[config.mk]
export PLATFORM = ihp-sg13g2
export DESIGN_NAME = conv_pixel_feeder
export DESIGN_NICKNAME = d
export VERILOG_FILES = /design/src/rtl/conv_pixel_feeder.sv
export SDC_FILE = /design/constraint.sdc
export NUM_CORES = 1
export LEC_CHECK = 0
export ABC_AREA = 1
export BUFFER_PORTS_ARGS = -buffer_cell sg13g2_buf_2
export CORE_MARGIN = 17
export CORE_UTILIZATION = 36
export CTS_CLUSTER_DIAMETER = 40
export DETAILED_ROUTE_END_ITERATION = 12
export SLEW_MARGIN = 40
export SYNTH_ARGS = -nofsm -noshare
export SYNTH_HDL_FRONTEND = slang
export SYNTH_SLANG_ARGS = --single-unit
[constraint.sdc]
create_clock -name clk -period 1.7 [get_ports clk]
set_input_delay 0.085 -clock clk [delete_from_list [all_inputs] [get_ports clk]]
set_output_delay 0.085 -clock clk [all_outputs]
set_load 0.02 [all_outputs]
[src/rtl/conv_pixel_feeder.sv]
// Streams a square image from memory in raster order into a convolution datapath and
// tags the datapath results that correspond to full KERNEL_SIZE x KERNEL_SIZE windows.
module conv_pixel_feeder #(
  parameter int DATA_WIDTH  = 16,
  parameter int KERNEL_SIZE = 5,
  parameter int IMAGE_SIZE  = 28,
  parameter int ADDR_WIDTH  = 10,
  parameter int DP_LATENCY  = 1,
  parameter int IDX_WIDTH   = 5
) (
  input  logic                         clk,
  input  logic                         reset,
  input  logic                         start,
  input  logic                         stall,
  output logic                         mem_rd_en,
  output logic [ADDR_WIDTH-1:0]        mem_addr,
  input  logic [DATA_WIDTH-1:0]        mem_rd_data,
  output logic signed [DATA_WIDTH-1:0] pixel_input,
  output logic                         write,
  output logic                         result_valid,
  output logic [IDX_WIDTH-1:0]         out_row,
  output logic [IDX_WIDTH-1:0]         out_col,
  output logic                         busy,
  output logic                         done
);

  localparam int NPIX = IMAGE_SIZE * IMAGE_SIZE;
  localparam int CW   = $clog2(DP_LATENCY + 2) + 1;
  localparam logic [ADDR_WIDTH-1:0] LAST_ADDR = ADDR_WIDTH'(NPIX - 1);
  localparam logic [IDX_WIDTH-1:0]  KM1       = IDX_WIDTH'(KERNEL_SIZE - 1);
  localparam logic [IDX_WIDTH-1:0]  LAST_COL  = IDX_WIDTH'(IMAGE_SIZE - 1);
  localparam logic [CW-1:0]         DRAIN_END = CW'(DP_LATENCY + 1);

  typedef enum logic [1:0] {IDLE, FETCH, DRAIN, DONE} state_t;

  state_t                          r_state, w_next;
  logic [ADDR_WIDTH-1:0]           r_addr;
  logic                            w_rd, w_last_rd, w_accept;
  logic                            r_rd_d1;
  logic [IDX_WIDTH-1:0]            r_row, r_col;
  logic [IDX_WIDTH-1:0]            r_wr_row, r_wr_col;
  logic [CW-1:0]                   r_dcnt;
  logic                            w_vld0;
  logic [IDX_WIDTH-1:0]            w_orow0, w_ocol0;
  logic [DP_LATENCY:1]             r_vld_pipe;
  logic [DP_LATENCY:1][IDX_WIDTH-1:0] r_row_pipe, r_col_pipe;

  assign w_accept  = (r_state == IDLE) && start;
  assign w_last_rd = w_rd && (r_addr == LAST_ADDR);

  always_ff @(posedge clk) begin
    if (!reset) r_state <= IDLE;
    else        r_state <= w_next;
  end

  // Outputs are gated by reset so nothing leaks out during the reset cycle itself.
  always_comb begin
    w_next = r_state;
    w_rd   = 1'b0;
    busy   = 1'b0;
    done   = 1'b0;
    case (r_state)
      IDLE:  if (start) w_next = FETCH;
      FETCH: begin
        w_rd = reset && !stall;
        if (w_last_rd) w_next = DRAIN;
      end
      DRAIN: if (r_dcnt == DRAIN_END) w_next = DONE;
      DONE: begin
        done   = reset;
        w_next = IDLE;
      end
      default: w_next = IDLE;
    endcase
    if (r_state != IDLE) busy = reset;
  end

  assign mem_rd_en = w_rd;
  assign mem_addr  = r_addr;

  always_ff @(posedge clk) begin
    if (!reset)                  r_addr <= '0;
    else if (w_accept)           r_addr <= '0;
    else if (w_rd && !w_last_rd) r_addr <= r_addr + 1'b1;
  end

  // DRAIN ends once the final write and its DP_LATENCY result delay have both elapsed.
  always_ff @(posedge clk) begin
    if (!reset)                r_dcnt <= '0;
    else if (r_state == DRAIN) r_dcnt <= r_dcnt + 1'b1;
    else                       r_dcnt <= '0;
  end

  // Read data lands one cycle after the strobe; capture it with the coordinates of that pixel.
  always_ff @(posedge clk) begin
    if (!reset) begin
      r_rd_d1     <= 1'b0;
      write       <= 1'b0;
      pixel_input <= '0;
      r_row       <= '0;
      r_col       <= '0;
      r_wr_row    <= '0;
      r_wr_col    <= '0;
    end else begin
      r_rd_d1 <= w_rd;
      write   <= r_rd_d1;
      if (w_accept) begin
        r_row <= '0;
        r_col <= '0;
      end else if (r_rd_d1) begin
        pixel_input <= $signed(mem_rd_data);
        r_wr_row    <= r_row;
        r_wr_col    <= r_col;
        if (r_col == LAST_COL) begin
          r_col <= '0;
          r_row <= r_row + 1'b1;
        end else begin
          r_col <= r_col + 1'b1;
        end
      end
    end
  end

  assign w_vld0  = write && (r_wr_row >= KM1) && (r_wr_col >= KM1);
  assign w_orow0 = r_wr_row - KM1;
  assign w_ocol0 = r_wr_col - KM1;

  // Result tag pipeline runs freely; coordinate stages only load with a valid so they hold.
  always_ff @(posedge clk) begin
    if (!reset) begin
      r_vld_pipe <= '0;
      r_row_pipe <= '0;
      r_col_pipe <= '0;
    end else begin
      r_vld_pipe[1] <= w_vld0;
      if (w_vld0) begin
        r_row_pipe[1] <= w_orow0;
        r_col_pipe[1] <= w_ocol0;
      end
      for (int s = 2; s <= DP_LATENCY; s++) begin
        r_vld_pipe[s] <= r_vld_pipe[s-1];
        if (r_vld_pipe[s-1]) begin
          r_row_pipe[s] <= r_row_pipe[s-1];
          r_col_pipe[s] <= r_col_pipe[s-1];
        end
      end
    end
  end

  assign result_valid = r_vld_pipe[DP_LATENCY];
  assign out_row      = r_row_pipe[DP_LATENCY];
  assign out_col      = r_col_pipe[DP_LATENCY];

endmodule

==> results of run 1 <==
-- per-stage QoR --
stage | hold slack [ns] | util
final | 0.01529 | 0.4926
after global routing | 0.01374 | 0.4926
after CTS | 0.006024 | 0.4926
after detailed placement | 0.2741 | 0.4436
after global placement | 0.2691 | 0.4436
after floorplan | 0.2037 | -
-- sequential cells by signal, summed over array words and instances (netlist names) --
register	cells
pixel_input	16
r_col	5
r_rd_d1	1
out_col	5
mem_addr	10
write	1
r_state	2
r_dcnt	3
r_wr_col	5
result_valid	1
out_row	5
r_row	5
r_wr_row	5
-- what timing repair did --
item	in CTS	in global routing
hold endpoints to repair	17	0
hold buffers	18	0
setup endpoints to repair	0	0
-- worst paths after layout --
path | startpoint | to | slack [ns] | depth (start not counted)
hold reg to reg | pixel_input[5] | pixel_input[5] | 0.28 | 2
hold / removal | start | r_state[0] | 0.02 | 4
setup / recovery | reset | done | 0.47 | 6
setup reg to reg | r_wr_col[2] | out_row[0] | 0.48 | 7
-- routing by layer --
layer   global-route usage  vias to the layer above  wire (µm)
Metal5                   0                        -          0
Metal4           0.0001918                        0         91
Metal3             0.08216                       24       3851
Metal2              0.1385                     1012       4985
Metal1                   -                     1344          -
-- cell type report --
cell class                      count  area share
Clock buffer                       17     0.05681
Tie cell                           64     0.06733
Multi-Input combinational cell    191      0.2443
Sequential cell                    64      0.4545
Timing Repair Buffer               93      0.1373
Inverter                           50     0.03972
-- synthesized netlist by cell type --
cell | count | area (µm²)
a21oi_1 | 52 | 471.7
dfrbpq_1 | 64 | 3135
nor3_1 | 14 | 127.0
nand2_2 | 3 | 32.66
xnor2_1 | 2 | 29.03
inv_1 | 49 | 266.7
tiehi | 1 | 7.258
o21ai_1 | 34 | 308.4
buf_8 | 1 | 23.59
a21o_1 | 1 | 12.70
nor2b_1 | 4 | 36.29
buf_1 | 11 | 79.83
nor2b_2 | 3 | 38.10
nand2b_1 | 2 | 18.14
xor2_1 | 3 | 43.55
nor2_1 | 23 | 166.9
inv_2 | 1 | 7.258
nand4_1 | 2 | 21.77
nor2_2 | 2 | 21.77
and3_1 | 1 | 12.70
nand3_1 | 10 | 90.72
nand2_1 | 35 | 254.0
-- where the power goes --
part | internal, mW | switching [mW] | total [mW]
clock network | 0.707 | 0.388 | 1.09
registers | 2.07 | 0.00892 | 2.08
logic | 0.0612 | 0.0835 | 0.145
-- kinds of logic after synthesis --
logic type / Yosys count / synth area share
AND/OR/NAND/NOR: 99 / 0.1575
AO/OA/AOI/OAI: 87 / 0.1523
flip-flops: 64 / 0.6023
buffers and inverters: 62 / 0.07250
XOR/XNOR: 5 / 0.01394
other: 1 / 0.001394
-- placed cells by master, fill, tap and decap left out, types with 2 or more instances in the layout --
master         netlist  layout
a21oi_1             52      52
buf_1               11      15
buf_2                0      60
buf_8                1      16
dfrbpq_1            64      64
dlygate4sd3_1        0      18
inv_1               49      49
nand2_1             35      35
nand2_2              3       3
nand2b_1             2       2
nand3_1             10      10
nand4_1              2       2
nor2_1              23      23
nor2_2               2       2
nor2b_1              4       4
nor2b_2              3       3
nor3_1              14      14
o21ai_1             34      34
tiehi                1      64
xnor2_1              2       2
xor2_1               3       3
-- critical path, stage by stage --
cell	delay (ns)
dlygate4sd3_1	0.34
buf_2	0.09
buf_1	0.17
inv_1	0.18
nor3_1	0.13
buf_2	0.13
==> impl_metrics.toml, run 1 <==
[setup_path]
start_kind = "input pin"
cp.arrival_ns = 1.14
critical_path_required_ns = 1.62
crit_fanout = 8
crit_type = "input pin to primary output"
end_kind = "primary output"

[sta]
rsz0062_at_grt = "false"
setup_viol = 0
fin_skew_ns = 0.002749
fmax_ghz = 0.8135
fin_ws_ns = 0.4707
drv_fanout = 1
worst_pin_slew_ns = 0.2676
finalMaxSlewViolations = 0
hold_violations = 0
relSlewSlack = 0.8933
post-route-min-period_ns = 1.229
period_share = 0.7231
fin_setup_tns_ns = 0

[outcome]
violations = "max-fanout violations"
status = "finished with violations"

[logic_synthesis]
netlist_area_um2 = 5206
synth_seq_cells = 64
syn_inst = 318
postSynthAreaPerCell_um2 = 16.37
ys_types = 22
ys_warn_count = 1
ys_seq_area_frac = 0.6023

[global_route]
grt_max_degree = 17
grt_pass1_vias = 2423
grtUsageTotal = 0.05356
globalRouteOverflowTotal = 0
grt_pass1_wl_mm = 14.49
antenna_found_initial = 0

[cts]
root_buffer = "buf_4"
clk_pin_slew_ns = 0.03
cts.path.max_buffers = 2
cts_tree = "done"
htreeDepth = 4
cts.sinks = 64
clk_latency_ns = 0.33
ctsResizeCount = 0
cts_made_buffers = 17
cts_setup_buffers = 0

[floorplan]
die-area_um2 = 23790
initial_core_util = 0.3717
die_x_um = 154.3
core_region_area_um2 = 14010
ios = 61
num_tap_cells = 0
rows = 31
die_h_um = 154.3

[finish]
fin_cells = 479
finalNetCount = 501
layout-drive-gt1-share = 0.1795
fillerInstances = 829
multi_input_area_um2 = 1686
fin_area_um2 = 6898
register_area_um2 = 3135
diodes = 0
syn_to_final_growth_pct = 32.52

[routing]
drc = 0
wl_per_cell_um = 18.64
dr.pass1.iters = 4
antenna_left = 0
vias_per_cell = 4.969
num_vias = 2380
drt-total-wl_mm = 8.929
drtIter0Drc = 93

[placement]
gp_congestion = 0.4984
dp_slack_ns = 0.4956
place_hpwl_mm = 6.853
place_area_um2 = 6213
portBuffers = 60
placed_cells = 444

[power_and_ir_drop]
irDropWorstVdd_mv = 11.68
p_total_mw = 3.319
leakagePower_nw = 478.3
p_per_area_nw_per_um2 = 481.1

[min_path]
hold_path_class = "input pin to flop"

[job]
maxCapViolCount = 0
(Power assumes the default switching activity.)
==> inputs of run 2 (changes only) <==
- clock period: 1.7 -> 1.3 ns (I/O delays scaled with it)
==> run 2 against run 1 <==
Compared with the run above:
- the flow still finishes with violations (max-fanout violations)
- wire length rose by 1.0%
- clock-buffer cell count did not move
- register-to-register slack got worse by 0.33 ns
- clock skew rose by 0.0011 ns
- total power rose by 31%
- sequential share of layout area fell by 0.46 points
- final area rose by 1.0%
- via count fell by 1.1%
- critical path type is now flop to flop
- largest power group unchanged
==> impl_metrics.toml, run 2 (synthesized netlist as in run 1, its figures left out) <==
[power_and_ir_drop]
switchingPower_mw = 0.6430
swShare = 0.1475
leakagePower_nw = 475.6
p_per_area_nw_per_um2 = 625.4
clkPwrFrac = 0.332
irDropWorstVdd_mv = 15.36
intPower_mw = 3.715
power_frac_seq = 0.624
power_frac_comb = 0.044
p_total_mw = 4.359

[sta]
fin_setup_tns_ns = 0
finalMaxSlewViolations = 0
drv_fanout = 1
fmax_ghz = 0.8676
period_share = 0.8867
fin_skew_ns = 0.003850
rsz0062_at_grt = "false"
post-route-min-period_ns = 1.153
worst_pin_slew_ns = 0.2003
setup_viol = 0
fin_ws_ns = 0.1473
hold_violations = 0
relSlewSlack = 0.9201

[floorplan]
die_x_um = 154.3
core_region_area_um2 = 14010
die_h_um = 154.3
num_tap_cells = 0
initial_core_util = 0.3717
ios = 61
die-area_um2 = 23790
rows = 31

[cts]
cts_tree = "done"
ctsResizeCount = 0
cts_setup_buffers = 0
clk_pin_slew_ns = 0.03
cts.path.max_buffers = 2
cts_made_buffers = 17
clk_latency_ns = 0.33
cts.sinks = 64
root_buffer = "buf_4"
htreeDepth = 4
cts_hold_buf = 19

[finish]
syn_to_final_growth_pct = 33.88
top_register = "pixel_input"
multi_input_area_um2 = 1686
final_cell_mix = "64 x dfrbpq_1, 64 x tiehi, 62 x buf_2"
diodes = 0
layout-drive-gt1-share = 0.1807
fin_area_um2 = 6969
fillerInstances = 821
finalNetCount = 509
register_area_um2 = 3135
fin_cells = 487
largest_reg_flops = 16

[setup_path]
end_kind = "flop"
critical_path.endpoint = "r_row[2]"
r2r_setup_slack_ns = 0.15
cpMostUsedCell = "nand2_1"
crit_fanout = 5
r2r_end = "r_row[2]"
start_kind = "flop"
path_cells = "nand2_1 -> nor2b_2 -> nand3_1 -> nor2_2 -> nand2_1 -> nor2b_1 -> nand2_1 -> nand2_1 -> nor2_1"
cp.arrival_ns = 1.36
cp-startpoint = "r_rd_d1"
ff2ff_path_depth = 9
critical_path_required_ns = 1.51
critPathSlowestCell = "dfrbpq_1"
reg2reg_from = "r_rd_d1"
max_stage_delay_ns = 0.20
crit_type = "flop to flop"

[placement]
place_area_um2 = 6267
portBuffers = 60
place_hpwl_mm = 6.910
placed_cells = 451
dp_slack_ns = 0.1774
gp_congestion = 0.4959

[outcome]
violations = "max-fanout violations"
status = "finished with violations"

[routing]
antenna_left = 0
num_vias = 2353
drt-total-wl_mm = 9.022
vias_per_cell = 4.832
drc = 0
drtIter0Drc = 126
wl_per_cell_um = 18.53
dr.pass1.iters = 4

[global_route]
antenna_found_initial = 0
grt_pass1_wl_mm = 14.41
grtUsageTotal = 0.05306
grt_pass1_vias = 2420
globalRouteOverflowTotal = 0
grt_max_degree = 17

[job]
maxCapViolCount = 0

[min_path]
hold_path_class = "input pin to flop"
[run 2: area by class of cell]
| class | instances | share of cell area |
|---|---|---|
| Clock buffer | 17 | 0.05624 |
| Tie cell | 64 | 0.06665 |
| Inverter | 50 | 0.03931 |
| Sequential cell | 64 | 0.4499 |
| Multi-Input combinational cell | 191 | 0.2419 |
| Timing Repair Buffer | 101 | 0.1461 |
[run 2: metrics by stage]
stage / util / hold WS [ns]
after floorplan: - / 0.1837
after global placement: 0.4475 / 0.2601
after detailed placement: 0.4475 / 0.2588
after CTS: 0.4976 / 0.07210
after global routing: 0.4976 / 0.09596
final: 0.4976 / 0.07438
[run 2: worst max-delay path: cells and delay by family (launching register included)]
family,cells,cell delay (ns)
flops,1,0.20
simple gates,9,0.84
[run 2: power groups by stage]
stage                     combinational, mW  sequential (mW)  clock (mW)
after floorplan                      0.0871             2.75           0
after global placement                0.154             2.74           0
after detailed placement              0.156             2.74           0
after CTS                             0.191             2.72        1.49
after global routing                  0.217             2.72        1.57
final                                 0.193             2.72        1.45
[run 2: per-layer routing]
metal	GRT usage	vias up	wire length (µm)
Metal5	0	-	6
Metal4	0	2	65
Metal3	0.08451	18	3957
Metal2	0.1333	969	4993
Metal1	-	1364	-
[run 2: worst min-delay path by stage]
stage | start | to | slack (ns) | depth (start not counted)
global placement | stall | r_rd_d1 | 0.26 | 4
detailed placement | reset | r_rd_d1 | 0.26 | 3
global route | stall | mem_addr[5] | 0.1 | 6
finish | stall | mem_addr[5] | 0.07 | 6
floorplan | stall | r_rd_d1 | 0.18 | 3
CTS | stall | mem_addr[3] | 0.07 | 6
==> inputs of run 3 (changes only) <==
- BUFFER_PORTS_ARGS: -buffer_cell sg13g2_buf_2 -> unset
- DONT_BUFFER_PORTS: unset -> 1
==> run 3 against run 2 <==
Compared with the run above:
- the run still ends with max-fanout violations unresolved
- final cell count fell by 9.7%
- first-iteration DRC count down 21%
- flip-flop and latch count unchanged
- clock-buffer cell count did not move
- worst setup slack got worse by 0.053 ns
- sequential share of layout area increased by 2.4 points
- register-to-register slack worse by 0.05 ns
- total power is essentially flat
- combinational power down 16%
==> impl_metrics.toml, run 3 (synthesized netlist as in run 1, its figures left out) <==
[outcome]
status = "finished with violations"
violations = "max-fanout violations"

[cts]
cts.path.max_buffers = 2
clk_latency_ns = 0.34
cts.sinks = 64
root_buffer = "buf_4"
htreeDepth = 4
clk_pin_slew_ns = 0.03
cts_made_buffers = 17
cts_tree = "done"

[sta]
finalMaxSlewViolations = 0
drv_fanout = 1
fin_ws_ns = 0.09444
fmax_ghz = 0.8295
hold_violations = 0
post-route-min-period_ns = 1.206
rsz0062_at_grt = "false"
relSlewSlack = 0.8654
setup_viol = 0
fin_skew_ns = 0.005233
fin_setup_tns_ns = 0
period_share = 0.9274
worst_pin_slew_ns = 0.3375

[global_route]
grt_pass1_wl_mm = 14.49
grt_max_degree = 28
antenna_found_initial = 0
grt_pass1_vias = 2300
grtUsageTotal = 0.05444
globalRouteOverflowTotal = 0

[routing]
antenna_left = 0
drc = 0
vias_per_cell = 5.143
wl_per_cell_um = 20.76
drtIter0Drc = 100
drt-total-wl_mm = 9.135
dr.pass1.iters = 4
num_vias = 2263

[min_path]
hold_depth = 6
hold_path_class = "input pin to flop"

[setup_path]
cp.arrival_ns = 1.41
critical_path_required_ns = 1.51
max_stage_delay_ns = 0.38
path_depth = 7
end_kind = "flop"
r2r_setup_slack_ns = 0.09
ff2ff_path_depth = 7
crit_type = "flop to flop"
start_kind = "flop"
critPathSlowestCell = "dlygate4sd3_1"
cp_top_family = "buffers and inverters"
path_cells = "nor2_2 -> nand2_2 -> nand2_1 -> buf_2 -> o21ai_1 -> dlygate4sd3_1 -> a21oi_1"
crit_fanout = 7
crit_buf_inv = 2

[placement]
place_area_um2 = 5723
portBuffers = 0
dp_slack_ns = 0.1323
gp_congestion = 0.4984
place_hpwl_mm = 6.461

[finish]
layout-drive-gt1-share = 0.07955
largest_reg_flops = 16
syn_to_final_growth_pct = 27.26
fillerInstances = 845
final_cell_mix = "64 x tiehi, 62 x dfrbpq_1, 52 x a21oi_1"
diodes = 0
finish.utilization = 0.4730
top_register = "pixel_input"
final_common_cell = "tiehi"
fin_area_um2 = 6624
finalNetCount = 462

[floorplan]
initial_core_util = 0.3717
die-area_um2 = 23790
die_h_um = 154.3
ios = 61
rows = 31
num_tap_cells = 0
die_x_um = 154.3
core_region_area_um2 = 14010

[power_and_ir_drop]
p_per_area_nw_per_um2 = 658.2
irDropWorstVdd_mv = 11.51
leakagePower_nw = 491.9

[job]
maxCapViolCount = 0
## run 3: cell types whose count changed in the layout (fill, tap and decap cells not counted), sizes merged
| cell | previous run | this run |
|---|---|---|
| buf | 99 | 43 |
| dlygate4sd3 | 19 | 28 |
## run 3: layout make-up
class,instances,area [µm²],area share
tie cells,64,464.5,0.07012
repair buffers,54,656.8,0.09915
inverters,50,275.8,0.04163
flip-flops and latches,64,3139,0.4738
multi-input cells,191,1696,0.2561
clock buffers,17,391.9,0.05916
## run 3: what timing repair did
item                       4_1_cts  5_1_grt
setup endpoints to repair        0        6
hold endpoints to repair        46        0
hold buffers                    28        0
setup buffers                    0        1
gates resized for setup          0        6
## run 3: layer usage
metal / part of all wire / global-route usage / vias to the layer above / routed length [µm]
Metal5: 0 / 0 / - / 0
Metal4: 0.011 / 0.001343 / 0 / 96
Metal3: 0.43 / 0.08245 / 22 / 3921
Metal1: - / - / 1267 / -
Metal2: 0.56 / 0.1410 / 974 / 5117
## run 3: report_power, final
part	switching [mW]	internal, mW
Combinational	0.0908	0.0724
Clock	0.539	0.926
Sequential	0.0240	2.71
## run 3: worst min-delay path: cells and delay by family
kind,cells,cell delay (ns)
simple gates,4,0.15
buf+inv,2,0.12
## run 3: final timing paths
| check | start | to |
|---|---|---|
| max reg2reg | r_state[0] | r_wr_row[2] |
| min reg2reg | r_wr_row[1] | r_wr_row[1] |
| max | r_state[0] | r_wr_row[2] |
| min | start | r_row[2] |
## run 3: per-stage QoR
stage                     power [mW]  std cells  hold WS (ns)
final                          4.360        440       0.04285
after global routing           4.505        440       0.06081
after CTS                      4.396        435       0.06992
after detailed placement       2.858        390        0.1819
after global placement         2.854        390        0.1849
after floorplan                2.841        381        0.1837
